`config.mk`:
```
export PLATFORM = ihp-sg13g2
export DESIGN_NAME = longdivider_param
export DESIGN_NICKNAME = d
export VERILOG_FILES = /design/src/rtl/longdivider_param.sv
export SDC_FILE = /design/constraint.sdc
export NUM_CORES = 1
export LEC_CHECK = 0
export BUFFER_PORTS_ARGS = -buffer_cell sg13g2_buf_4
export CORE_UTILIZATION = 40
export CTS_BUF_LIST = sg13g2_buf_8
export CTS_CLUSTER_SIZE = 6
export DETAILED_ROUTE_END_ITERATION = 12
export SLEW_MARGIN = 15
export SYNTH_ARGS = -nofsm -noshare
export SYNTH_HDL_FRONTEND = slang
export SYNTH_SLANG_ARGS = --single-unit
```
`constraint.sdc`:
```
create_clock -name Clock -period 1.89 [get_ports Clock]
set_input_delay 0.378 -clock Clock [delete_from_list [all_inputs] [get_ports Clock]]
set_output_delay 0.378 -clock Clock [all_outputs]
set_load 0.005 [all_outputs]
```
`src/rtl/longdivider_param.sv`:
```
`default_nettype none
`timescale 1ns/1ps
// ============================================================================
//  Module      : longdivider_param
//  Description : Parametrised sequential restoring divider, one quotient bit
//                per clock, with divide-by-zero detection. Defining the macro
//                LONGDIV_SIGNED_EN builds the two's complement (truncating)
//                variant, which adds a sign-fix state after the core loop.
//  Revision    : 1.0 - initial release
// ============================================================================
module longdivider_param #(
  parameter int WIDTH = 8
) (
  input  logic             Clock,
  input  logic             Resetn,
  input  logic             s,
  input  logic             LA,
  input  logic             EB,
  input  logic [WIDTH-1:0] DataA,
  input  logic [WIDTH-1:0] DataB,
  output logic [WIDTH-1:0] Q,
  output logic [WIDTH-1:0] R,
  output logic             Done,
  output logic             DivZero
);

  localparam int                 c_CNT_W    = $clog2(WIDTH);
  localparam logic [c_CNT_W-1:0] c_CNT_INIT = c_CNT_W'(WIDTH - 1);

`ifdef LONGDIV_SIGNED_EN
  typedef enum logic [1:0] {
    S_IDLE = 2'd0,
    S_CALC = 2'd1,
    S_DONE = 2'd2,
    S_FIX  = 2'd3
  } state_t;
`else
  typedef enum logic [1:0] {
    S_IDLE = 2'd0,
    S_CALC = 2'd1,
    S_DONE = 2'd2
  } state_t;
`endif

  state_t             state_q;
  logic [WIDTH-1:0]   a_q, b_q;        // operand registers
  logic [WIDTH-1:0]   rem_q;           // working remainder
  logic [WIDTH-1:0]   shift_q;         // dividend shifts out, quotient shifts in
  logic [c_CNT_W-1:0] cnt_q;
  logic [WIDTH-1:0]   q_q, r_q;
  logic               done_q, dz_q;

  // Operand values as seen on this edge: a same-edge load wins over the register
  logic [WIDTH-1:0]   w_a_eff, w_b_eff;
  logic [WIDTH-1:0]   w_a_start;       // value seeded into the shift register
  logic [WIDTH-1:0]   w_div;           // divisor used by the iteration
  logic [WIDTH:0]     w_shift;         // {R, Ashift} shifted left, top WIDTH+1 bits
  logic               w_ge;
  logic [WIDTH-1:0]   rem_d, quo_d;

  assign w_a_eff = LA ? DataA : a_q;
  assign w_b_eff = EB ? DataB : b_q;

`ifdef LONGDIV_SIGNED_EN
  logic [WIDTH-1:0] bmag_q;
  logic             negq_q, negr_q;
  logic [WIDTH-1:0] w_b_mag, w_q_fix, w_r_fix;

  // Magnitudes feed the unsigned core; -2^(WIDTH-1) maps to 2^(WIDTH-1) unsigned
  assign w_a_start = w_a_eff[WIDTH-1] ? -w_a_eff : w_a_eff;
  assign w_b_mag   = w_b_eff[WIDTH-1] ? -w_b_eff : w_b_eff;
  assign w_div     = bmag_q;
  assign w_q_fix   = negq_q ? -shift_q : shift_q;
  assign w_r_fix   = negr_q ? -rem_q   : rem_q;
`else
  assign w_a_start = w_a_eff;
  assign w_div     = b_q;
`endif

  // One restoring step; the compare is WIDTH+1 bits so large divisors cannot overflow
  always_comb begin
    w_shift = {rem_q, shift_q[WIDTH-1]};
    w_ge    = (w_shift >= {1'b0, w_div});
    // When w_ge holds the difference is below the divisor, so the low bits suffice
    rem_d   = w_ge ? (w_shift[WIDTH-1:0] - w_div) : w_shift[WIDTH-1:0];
    quo_d   = {shift_q[WIDTH-2:0], w_ge};
  end

  // Control FSM plus datapath registers and registered outputs
  always_ff @(posedge Clock or negedge Resetn) begin
    if (!Resetn) begin
      state_q <= S_IDLE;
      a_q     <= '0;
      b_q     <= '0;
      rem_q   <= '0;
      shift_q <= '0;
      cnt_q   <= '0;
      q_q     <= '0;
      r_q     <= '0;
      done_q  <= 1'b0;
      dz_q    <= 1'b0;
`ifdef LONGDIV_SIGNED_EN
      bmag_q  <= '0;
      negq_q  <= 1'b0;
      negr_q  <= 1'b0;
`endif
    end else begin
      case (state_q)
        S_IDLE: begin
          if (LA) a_q <= DataA;
          if (EB) b_q <= DataB;
          if (s) begin
            if (w_b_eff == '0) begin
              state_q <= S_DONE;
              q_q     <= '1;
              r_q     <= w_a_eff;
              dz_q    <= 1'b1;
              done_q  <= 1'b1;
            end else begin
              state_q <= S_CALC;
              rem_q   <= '0;
              shift_q <= w_a_start;
              cnt_q   <= c_CNT_INIT;
              dz_q    <= 1'b0;
`ifdef LONGDIV_SIGNED_EN
              bmag_q  <= w_b_mag;
              negq_q  <= w_a_eff[WIDTH-1] ^ w_b_eff[WIDTH-1];
              negr_q  <= w_a_eff[WIDTH-1];
`endif
            end
          end
        end
        S_CALC: begin
          rem_q   <= rem_d;
          shift_q <= quo_d;
          cnt_q   <= cnt_q - c_CNT_W'(1);
          if (cnt_q == '0) begin
`ifdef LONGDIV_SIGNED_EN
            state_q <= S_FIX;
`else
            state_q <= S_DONE;
            done_q  <= 1'b1;
            q_q     <= quo_d;
            r_q     <= rem_d;
`endif
          end
        end
`ifdef LONGDIV_SIGNED_EN
        S_FIX: begin
          state_q <= S_DONE;
          done_q  <= 1'b1;
          q_q     <= w_q_fix;
          r_q     <= w_r_fix;
        end
`endif
        S_DONE: begin
          if (!s) begin
            state_q <= S_IDLE;
            done_q  <= 1'b0;
          end
        end
        default: state_q <= S_IDLE;
      endcase
    end
  end

  assign Q       = q_q;
  assign R       = r_q;
  assign Done    = done_q;
  assign DivZero = dz_q;

endmodule
`default_nettype wire

```
==> results of run 1 <==
-- placed cells by master, fill, tap and decap left out, types with 5 or more instances in the layout --
cell,Yosys,final
nor2b_1,13,13
nor4_1,6,6
nor3_1,8,8
a221oi_1,5,5
a21oi_1,24,24
mux2_1,15,15
o21ai_1,32,32
buf_1,12,30
and2_1,6,6
nand4_1,9,9
a21o_1,8,8
xnor2_1,6,6
nor2_1,28,28
nand3_1,13,13
inv_1,36,37
dfrbpq_1,55,55
a22oi_1,26,26
nand2b_1,12,12
buf_4,0,38
nand2_1,33,33
buf_8,2,9
-- how the worst max path moves through the flow --
stage,start,to,slack (ns),depth (start not counted)
2_1_floorplan,DataB[4],R[0]$_DFFE_PN0P_,0.40,9
3_3_place_gp,shift_q[7]$_DFFE_PN0P_,R[4]$_DFFE_PN0P_,0.15,9
3_5_place_dp,b_q[0]$_DFFE_PN0P_,R[4]$_DFFE_PN0P_,0.13,9
4_1_cts,shift_q[7]$_DFFE_PN0P_,R[4]$_DFFE_PN0P_,0.12,9
5_1_grt,shift_q[7]$_DFFE_PN0P_,R[4]$_DFFE_PN0P_,0.03,9
6_report,shift_q[7]$_DFFE_PN0P_,R[4]$_DFFE_PN0P_,0.16,9
-- layout make-up --
cell class                      instances  area, sq um
Multi-Input combinational cell        257         2573
Sequential cell                        55         2694
Fill cell                             843         7368
Inverter                               36        196.0
Clock buffer                            9        212.3
Timing Repair Buffer                   70        787.5
Clock inverter                          1        5.443
-- state kept, by name, indices dropped and copies added, names as in the netlist --
register  cells
a_q           8
rem_q         8
R             8
state_q       2
Q             8
b_q           8
cnt_q         3
DivZero       1
shift_q       8
Done          1
-- metal layers --
layer | wire [um] | vias up | GRT usage
Metal4 | 513 | 0 | 0.003888
Metal5 | 0 | - | 0
Metal3 | 5043 | 80 | 0.1039
Metal2 | 5518 | 1265 | 0.1575
Metal1 | - | 1449 | -
-- timing repair --
action	in CTS	in global routing
endpoints found under the setup margin	0	1
resized for setup	0	1
setup buffers	0	0
-- power by group --
group | switching (mW) | internal (mW) | total (mW)
Sequential | 0.289 | 2.28 | 2.57
Clock | 0.277 | 0.352 | 0.630
Combinational | 0.991 | 0.831 | 1.82
Total | 1.56 | 3.46 | 5.02
-- worst reg2reg max path, stage delays in order, from the launching register on --
cell and delay (ns):
dfrbpq_1 0.26, nand2b_2 0.18, a221oi_1 0.12, or4_1 0.23, a221oi_1 0.27, nor3_1 0.09, buf_2 0.14, buf_1 0.12
or3_1 0.16, nand4_1 0.04
-- stage by stage --
| stage | setup WS [ns] | cell area (sq um) | utilization | cells |
|---|---|---|---|---|
| after CTS | 0.1250 | 6467 | 0.4673 | 428 |
| after global routing | 0.02928 | 6468 | 0.4675 | 428 |
| after floorplan | 0.3954 | 5634 | - | 366 |
| final | 0.1556 | 6468 | 0.4675 | 428 |
| after detailed placement | 0.1349 | 6249 | 0.4516 | 418 |
| after global placement | 0.1457 | 6249 | 0.4516 | 418 |
-- cells by family after synthesis --
logic type | count (synthesis) | synth area share
DFF | 55 | 0.4783
and+or+nand+nor | 139 | 0.2165
AOI/OAI and AO/OA | 95 | 0.1712
xor gates and xnor gates | 8 | 0.02062
muxes | 15 | 0.04832
buffers and inverters | 54 | 0.06507
==> summary.txt, run 1 <==
Global routing
  • Pin count of the biggest net entering global routing: 9
  • Vias in the first global route: 2795
  • First-pass GRT wire length: 17520 um
  • Total global-route track usage: 0.06464
  • GR Overflow Total: 0
  • Initial antenna violation count: 0

Setup path
  • Crit path arrival time: 1.79 ns
  • Crit-path max cell delay: 0.27 ns
  • Critical R2R Capture: R[4]$_DFFE_PN0P_
  • CP startpoint kind: flop
  • CP Capture Type: flop
  • Crit Path Max Fanout: 8
  • Buf+Inv Stages, Crit Path: 2
  • Critical R2R Launch: shift_q[7]$_DFFE_PN0P_
  • R2r setup slk: 0.16 ns
  • Critical path required time: 1.94 ns
  • Critical-path cell list: nand2b_2 -> a221oi_1 -> or4_1 -> a221oi_1 -> nor3_1 -> buf_2 -> buf_1 -> or3_1 -> nand4_1
  • CP dominant cell by count: a221oi_1
  • Top delay family on crit path: simple AND/OR/NAND/NOR gates
  • Crit path kind: reg2reg
  • Slowest CP cell: a221oi_1
  • Reg2Reg Depth: 9

Power
  • Max VDD drop: 10.19 mV
  • LEAKAGE: 491.3 nW
  • PwrDens: 775.6 nW/um^2
  • Overall power consumption: 5.017 mW

Floorplanning
  • Die area: 23620 sq um
  • Site Rows: 31
  • Core area: 13840 sq um
  • Die Y: 153.7 um
  • Initial Utilization: 0.4072
  • Die Span X: 153.7 um
  • N_taps: 0
  • I/O pin count: 39

Clocking
  • Number of CTS-inserted buffers: 9
  • Skew-Pair Late Insertion Delay: 0.18 ns
  • Hold buffers post-CTS: 0
  • H-tree levels: 3
  • CTS tree: built
  • CTS Root Buffer Type: buf_8
  • Clock Sinks: 55
  • Clock transition at path regs: 0.03 ns
  • Bufs on Longest Clock Path: 2

Timing
  • Worst relative slew slack: 0.8604
  • Final Cycle Share: 0.9177
  • Final setup viols: 0
  • Max-fanout violation count: 0
  • Fin Setup TNS: 0 ns
  • Final Critical Period: 1.734 ns
  • Clock skew: 0.005178 ns
  • RSZ-0062 raised after global routing: no
  • Slew Limit Fails: 0
  • Least-Margin Pin Slew: 0.3501 ns
  • Final count of hold timing violations: 0
  • Worst hold margin: 0.3016 ns
  • Fmax achieved: 576.6 MHz

Status
  • Outcome: completed

Yosys
  • Count leader, synth: dfrbpq_1
  • Cell Area, Synth: 5634 sq um
  • Synth Register Bits: 55
  • Synthesis Warnings: 1
  • Post-Synthesis Cells: 366
  • Most frequent cells after synthesis: dfrbpq_1, inv_1, nand2_1
  • Syn_area_per_cell: 15.39 sq um
  • Synth cell types: 29
  • Top-area cell type share of the netlist area: 0.4783
  • Post-synth top flop: dfrbpq_1
  • Top cells by area, synth: dfrbpq_1, o21ai_1, a22oi_1
  • Post-Syn Nets: 387
  • Post-synth top area cell: dfrbpq_1
  • Sequential fraction of the synthesis area: 0.4783

Hold path
  • Hold EP: a_q[3]$_DFFE_PN0P_
  • Hold path depth: 2
  • Hold crit path type: reg2reg
  • Worst Hold Launch: a_q[3]$_DFFE_PN0P_

Place
  • Routability Congestion: 0.4791
  • PortBufs: 38
  • Detailed placement HPWL: 8706 um

Drt
  • Detailed-route via count: 2794
  • Router iterations before antenna repair: 4
  • DR WL/cell: 25.88 um
  • Initial DRC count: 190
  • WL final: 11080 um
  • Vias/cell: 6.528
  • Post-DRT Antenna Nets: 0
  • Drc violations: 0

Final layout
  • NumNets Final: 450
  • Area Overhead vs Synth: 14.81%
  • Ant diodes: 0
  • Fraction of layout cells with a size suffix above 1: 0.1215

Job
  • Max_cap viols: 0
No activity file was read; power rests on OpenSTA's default activity.
==> run 2: changes to the inputs <==
--- a/config.mk
+++ b/config.mk
@@ -5,6 +5,7 @@
 export SDC_FILE = /design/constraint.sdc
 export NUM_CORES = 1
 export LEC_CHECK = 0
+export ABC_AREA = 1
 export BUFFER_PORTS_ARGS = -buffer_cell sg13g2_buf_4
 export CORE_UTILIZATION = 40
 export CTS_BUF_LIST = sg13g2_buf_8
==> summary.txt, run 2 <==
Status
  • Outcome: completed

Setup path
  • Top delay family on crit path: simple AND/OR/NAND/NOR gates
  • Critical-path cell list: buf_4 -> buf_1 -> o21ai_1 -> nor4_1 -> nand2_1 -> inv_1 -> nor2b_1 -> nor3_1 -> buf_1 -> buf_1 -> nor2_1 -> a21oi_2
  • CP Capture Type: flop
  • Buf+Inv Stages, Crit Path: 5 (+3)
  • Crit-path max cell delay: 0.18 ns (-0.09 ns)
  • Slowest CP cell: nor4_1
  • Critical path required time: 1.95 ns (about the same)
  • Crit path arrival time: 1.73 ns (-0.06 ns)
  • Crit path kind: in2reg
  • CP startpoint kind: input pin
  • CP dominant cell by count: buf_1
  • Crit Path Max Fanout: 8 (unchanged)

Final layout
  • Final core utilization: 0.4877 (+0.02027)
  • Fill cells: 739 (-12%)
  • Most frequent cells in the layout: nand2_1, dfrbpq_1, inv_1, o21ai_1, buf_4
  • Commonest non-fill, non-tap cell in the layout: nand2_1
  • Fraction of layout cells with a size suffix above 1: 0.2039 (+0.08244)
  • Sequential Area: 2694 sq um (unchanged)
  • NumNets Final: 429 (-4.7%)
  • Area Overhead vs Synth: 17.04%
  • Multi-input gate area: 2065 sq um (-20%)
  • Ant diodes: 0 (unchanged)

Timing
  • Fin Setup TNS: 0 ns (unchanged)
  • Clock skew: 0.004912 ns (-0.0002665 ns)
  • Setup ws final: 0.2192 ns (+0.06359 ns)
  • Worst hold margin: 0.2908 ns (-0.01082 ns)
  • Final count of hold timing violations: 0 (unchanged)
  • RSZ-0062 raised after global routing: no
  • Least-Margin Pin Slew: 0.3584 ns (+0.008219 ns)
  • Final setup viols: 0 (unchanged)
  • Slew Limit Fails: 0 (unchanged)
  • Final Cycle Share: 0.8840 (-0.03364)
  • Worst relative slew slack: 0.8571 (-0.003278)
  • Fmax achieved: 598.5 MHz (+3.8%)
  • Max-fanout violation count: 0 (unchanged)
  • Final Critical Period: 1.671 ns (-0.06359 ns)

Clocking
  • Skew-Pair Late Insertion Delay: 0.18 ns (about the same)
  • Post_cts resized: 0 (unchanged)
  • Clock transition at path regs: 0.03 ns (about the same)
  • CTS tree: built
  • H-tree levels: 3 (unchanged)
  • Number of CTS-inserted buffers: 9 (unchanged)
  • Post-CTS Setup Inserts: 0 (unchanged)
  • CTS Root Buffer Type: buf_8
  • Clock Sinks: 55 (unchanged)
  • Bufs on Longest Clock Path: 2 (unchanged)
  • Hold buffers post-CTS: 0 (unchanged)

Floorplanning
  • N_taps: 0 (unchanged)
  • Initial Utilization: 0.4167 (+0.009568)
  • Die Span X: 148.5 um (-3.4%)
  • Die area: 22050 sq um (-6.6%)
  • I/O pin count: 39 (unchanged)
  • Core area: 12370 sq um (-11%)
  • Site Rows: 29 (-6.5%)
  • Die Y: 148.5 um (-3.4%)

Yosys
  • Count leader, synth: nand2_1
  • Post-Syn Nets: 363 (-6.2%)
  • Most frequent cells after synthesis: nand2_1, dfrbpq_1, o21ai_1
  • Post-synth top flop: dfrbpq_1
  • Top-area cell type share of the netlist area: 0.5229 (+0.04459)
  • Post-Synthesis Cells: 342 (-6.6%)
  • Synthesis Warnings: 1 (unchanged)
  • Top cells by area, synth: dfrbpq_1, nand2_1, o21ai_1
  • Syn_area_per_cell: 15.07 sq um (-2.1%)
  • Sequential fraction of the synthesis area: 0.5229 (+0.04459)
  • Cell Area, Synth: 5153 sq um (-8.5%)
  • Synth Register Bits: 55 (unchanged)
  • Synth cell types: 28 (-3.4%)
  • Post-synth top area cell: dfrbpq_1

Global routing
  • Initial antenna violation count: 0 (unchanged)
  • Total global-route track usage: 0.05702 (-0.007624)
  • GR Overflow Total: 0 (unchanged)
  • Vias in the first global route: 2399 (-14%)
  • Pin count of the biggest net entering global routing: 9 (unchanged)
  • First-pass GRT wire length: 14180 um (-19%)

Place
  • Pre-CTS WS: 0.002934 ns (-0.1319 ns)
  • Detailed placement HPWL: 7105 um (-18%)
  • Routability Congestion: 0.4874 (+1.7%)
  • PortBufs: 38 (unchanged)

Power
  • LEAKAGE: 426.6 nW (-13%)
  • PwrDens: 811.1 nW/um^2 (+4.6%)
  • Clk network pwr share: 0.127 (about the same)
  • Sw Pwr: 1.492 mW (-4.2%)
  • Sequential power share: 0.507 (-0.004)
  • Gate power share: 0.366 (+0.003)
  • Pint: 3.399 mW (-1.7%)
  • Max VDD drop: 8.698 mV (-15%)
  • Sw Ratio: 0.3050 (-0.005412)

Drt
  • WL final: 8726 um (-21%)
  • Drc violations: 0 (unchanged)
  • Post-DRT Antenna Nets: 0 (unchanged)
  • Detailed-route via count: 2286 (-18%)
  • DR WL/cell: 21.44 um (-17%)
  • Router iterations before antenna repair: 4 (unchanged)
  • Vias/cell: 5.617 (-14%)
  • Initial DRC count: 89 (-53%)

Hold path
  • Hold crit path type: reg2reg

Job
  • Max_cap viols: 0 (unchanged)
run 2: logic make-up after synthesis:
logic type,after synthesis,share of synthesized area
AND/OR/NAND/NOR,139,0.2162
flip-flops,55,0.5229
multiplexers,3,0.01056
buffers and inverters,60,0.07642
AO/OA/AOI/OAI,74,0.1429
XOR/XNOR,11,0.03099
run 2: cell type report:
cell class | instances | share of cell area
Clock buffer | 9 | 0.03520
Clock inverter | 1 | 0.0009025
Inverter | 50 | 0.04904
Timing Repair Buffer | 65 | 0.1258
Multi-Input combinational cell | 227 | 0.3424
Sequential cell | 55 | 0.4467
run 2: worst paths after layout:
kind | from | endpoint | slack (ns) | depth (start not counted)
max in group asynchronous | Resetn | shift_q[3]$_DFFE_PN0P_ | 0.98 | 3
min in group asynchronous | Resetn | b_q[5]$_DFFE_PN0P_ | 0.39 | 1
worst min register to register | Q[1]$_DFFE_PN0P_ | Q[1]$_DFFE_PN0P_ | 0.29 | 2
worst min-delay path | Q[1]$_DFFE_PN0P_ | Q[1]$_DFFE_PN0P_ | 0.29 | 2
worst max register to register | b_q[0]$_DFFE_PN0P_ | R[4]$_DFFE_PN0P_ | 0.27 | 20
worst max-delay path | EB | R[1]$_DFFE_PN0P_ | 0.22 | 12
run 2: tightest hold or removal path, delay by kind of cell (launching register included):
kind	cells	cell delay, ns
DFF	1	0.17
buffers and inverters	1	0.04
AOI/OAI and AO/OA	1	0.05
run 2: stage by stage:
stage | total power, mW | area [sq um] | std cells
finish | 4.892 | 6031 | 407
global route | 5.229 | 6031 | 407
CTS | 4.927 | 6031 | 407
detailed placement | 4.300 | 5813 | 397
global placement | 4.269 | 5813 | 397
floorplan | 3.680 | 5153 | 342
run 2: power by group through the flow:
stage	registers, mW	clock network, mW	logic [mW]
2_1_floorplan	2.46	0	1.22
3_3_place_gp	2.50	0	1.77
3_5_place_dp	2.50	0	1.80
4_1_cts	2.49	0.631	1.81
5_1_grt	2.53	0.666	2.04
6_report	2.48	0.619	1.79
run 2: metal layers:
layer   global-route usage  wire [um]
Metal5                   0          0
Metal4                   0         75
Metal3             0.09955       4340
Metal2              0.1317       4310
==> run 3: changes to the inputs <==
--- a/config.mk
+++ b/config.mk
@@ -7,10 +7,12 @@
 export LEC_CHECK = 0
 export ABC_AREA = 1
 export BUFFER_PORTS_ARGS = -buffer_cell sg13g2_buf_4
-export CORE_UTILIZATION = 40
+export CORE_UTILIZATION = 59
 export CTS_BUF_LIST = sg13g2_buf_8
 export CTS_CLUSTER_SIZE = 6
 export DETAILED_ROUTE_END_ITERATION = 12
+export GPL_TIMING_DRIVEN = 0
+export PLACE_DENSITY = 0.83
 export SLEW_MARGIN = 15
 export SYNTH_ARGS = -nofsm -noshare
 export SYNTH_HDL_FRONTEND = slang
==> summary.txt, run 3 (synthesis gave the netlist of run 2 again) <==
Place
  • Dpl cell area: 5842 sq um (+0.50%)
  • Routability Congestion: 0.4761 (-2.3%)
  • Pre-CTS WS: -0.3065 ns (-0.3094 ns)
  • PortBufs: 38 (unchanged)
  • Detailed placement HPWL: 7193 um (+1.2%)

Final layout
  • NumNets Final: 434 (+1.2%)
  • Fraction of layout cells with a size suffix above 1: 0.2209 (+0.01694)
  • Commonest non-fill, non-tap cell in the layout: nand2_1
  • Area Overhead vs Synth: 18.87%
  • Post-route cell area: 6125 sq um (+1.6%)
  • Most frequent cells in the layout: nand2_1, dfrbpq_1, o21ai_1, inv_1, buf_4
  • Ant diodes: 0 (unchanged)

Drt
  • Vias/cell: 5.874 (+4.6%)
  • Initial DRC count: 120 (+35%)
  • Detailed-route via count: 2420 (+5.9%)
  • Drc violations: 0 (unchanged)
  • Post-DRT Antenna Nets: 0 (unchanged)
  • DR WL/cell: 21.69 um (+1.2%)
  • WL final: 8938 um (+2.4%)
  • Router iterations before antenna repair: 4 (unchanged)

Setup path
  • CP Capture Type: flop
  • CP startpoint kind: input pin
  • Slowest CP cell: nor4_2
  • Crit Path Max Fanout: 8 (unchanged)
  • Crit path arrival time: 1.85 ns (+0.12 ns)
  • Crit-path max cell delay: 0.16 ns (-0.02 ns)
  • CP dominant cell by count: buf_2
  • Buf+Inv Stages, Crit Path: 7 (+2)
  • Crit path kind: in2reg
  • Critical-path cell list: buf_4 -> buf_8 -> buf_2 -> o21ai_1 -> nor4_2 -> nand2_1 -> inv_1 -> nor2b_1 -> nor3_2 -> inv_2 -> buf_2 -> buf_2 -> nor2b_1 -> a21oi_2
  • Top delay family on crit path: buffers and inverters
  • Critical path required time: 1.95 ns (about the same)
  • R2r setup slk: 0.26 ns (about the same)

Clocking
  • Clock transition at path regs: 0.03 ns (about the same)
  • Number of CTS-inserted buffers: 9 (unchanged)
  • Bufs on Longest Clock Path: 2 (unchanged)
  • H-tree levels: 3 (unchanged)
  • CTS Root Buffer Type: buf_8
  • Clock Sinks: 55 (unchanged)
  • Skew-Pair Late Insertion Delay: 0.18 ns (about the same)
  • Hold buffers post-CTS: 0 (unchanged)
  • CTS tree: built

Timing
  • Final count of hold timing violations: 0 (unchanged)
  • Final Cycle Share: 0.9462 (+0.06215)
  • Setup ws final: 0.1018 ns (-0.1175 ns)
  • Worst relative slew slack: 0.8833 (+0.02623)
  • Max-fanout violation count: 0 (unchanged)
  • Clock skew: 0.003066 ns (-0.001845 ns)
  • Fin Setup TNS: 0 ns (unchanged)
  • RSZ-0062 raised after global routing: no
  • Final Critical Period: 1.788 ns (+0.1175 ns)
  • Slew Limit Fails: 0 (unchanged)
  • Fmax achieved: 559.2 MHz (-6.6%)
  • Final setup viols: 0 (unchanged)
  • Least-Margin Pin Slew: 0.2926 ns (-0.06576 ns)

Floorplanning
  • Die Span X: 128.5 um (-13%)
  • Die area: 16500 sq um (-25%)
  • Core area: 8448 sq um (-32%)
  • N_taps: 0 (unchanged)
  • Site Rows: 24 (-17%)
  • I/O pin count: 39 (unchanged)
  • Die Y: 128.5 um (-13%)
  • Initial Utilization: 0.6100 (+0.1932)

Global routing
  • Vias in the first global route: 2360 (-1.6%)
  • Pin count of the biggest net entering global routing: 9 (unchanged)
  • GR Overflow Total: 0 (unchanged)
  • Initial antenna violation count: 0 (unchanged)
  • First-pass GRT wire length: 14210 um (+0.20%)
  • Total global-route track usage: 0.07832 (+0.02130)

Hold path
  • Hold crit path type: reg2reg

Job
  • Max_cap viols: 0 (unchanged)

Power
  • Overall power consumption: 4.973 mW (+1.7%)
  • PwrDens: 811.9 nW/um^2 (+0.10%)
  • Max VDD drop: 8.767 mV (+0.80%)
  • LEAKAGE: 182.3 nW (-57%)

Status
  • Outcome: completed
run 3: cell types whose count changed in the layout (fill, tap and decap cells not counted):
cell	previous run	this run
nor4_2	0	2
buf_2	2	4
nor4_1	2	0
buf_1	24	26
buf_8	9	10
nor3_1	4	2
nor3_2	0	2
inv_2	7	8
inv_1	42	41
run 3: final timing paths:
kind | depth (start not counted) | start | to
worst max register to register | 20 | b_q[0]$_DFFE_PN0P_ | R[5]$_DFFE_PN0P_
min in group asynchronous | 2 | Resetn | rem_q[0]$_DFFE_PN0P_
worst max-delay path | 14 | EB | R[2]$_DFFE_PN0P_
worst min register to register | 2 | Q[6]$_DFFE_PN0P_ | Q[6]$_DFFE_PN0P_
worst min-delay path | 2 | Q[6]$_DFFE_PN0P_ | Q[6]$_DFFE_PN0P_
max in group asynchronous | 3 | Resetn | Q[6]$_DFFE_PN0P_
run 3: cell type report:
type,instances,area (sq um)
inverters,50,297.6
clock buffers,9,212.3
flip-flops and latches,55,2694
fillers,408,2322
multi-input cells,227,2101
clock inverters,1,5.443
repair buffers,60,716.7
plain buffers,10,97.98
run 3: power by group:
part	internal [mW]	switching (mW)	total [mW]
Clock	0.352	0.265	0.617
Sequential	2.30	0.189	2.49
Combinational	0.779	1.09	1.87
run 3: worst min-delay path: cells and delay by family (launching register included):
| family | cells | cell delay [ns] |
|---|---|---|
| flip-flops | 1 | 0.18 |
| AO/OA/AOI/OAI | 1 | 0.05 |
| buffers and inverters | 1 | 0.03 |
run 3: what timing repair did:
item                       in CTS  in global routing
pin swaps                       0                  3
setup buffers                   0                  3
resized for setup               4                  4
setup endpoints to repair      14                 18
run 3: routing by layer:
metal	global-route usage	vias up	wire length (um)
Metal5	0	-	0
Metal4	0	0	214
Metal3	0.1263	53	4098
Metal2	0.1948	1086	4625
Metal1	-	1281	-
run 3: through the flow:
step	std cells	utilization	hold WS [ns]
after global routing	412	0.7251	0.3073
after global placement	380	0.6753	0.2774
after detailed placement	399	0.6916	0.2784
final	412	0.7251	0.2910
after CTS	409	0.7195	0.2891
after floorplan	342	-	0.2689
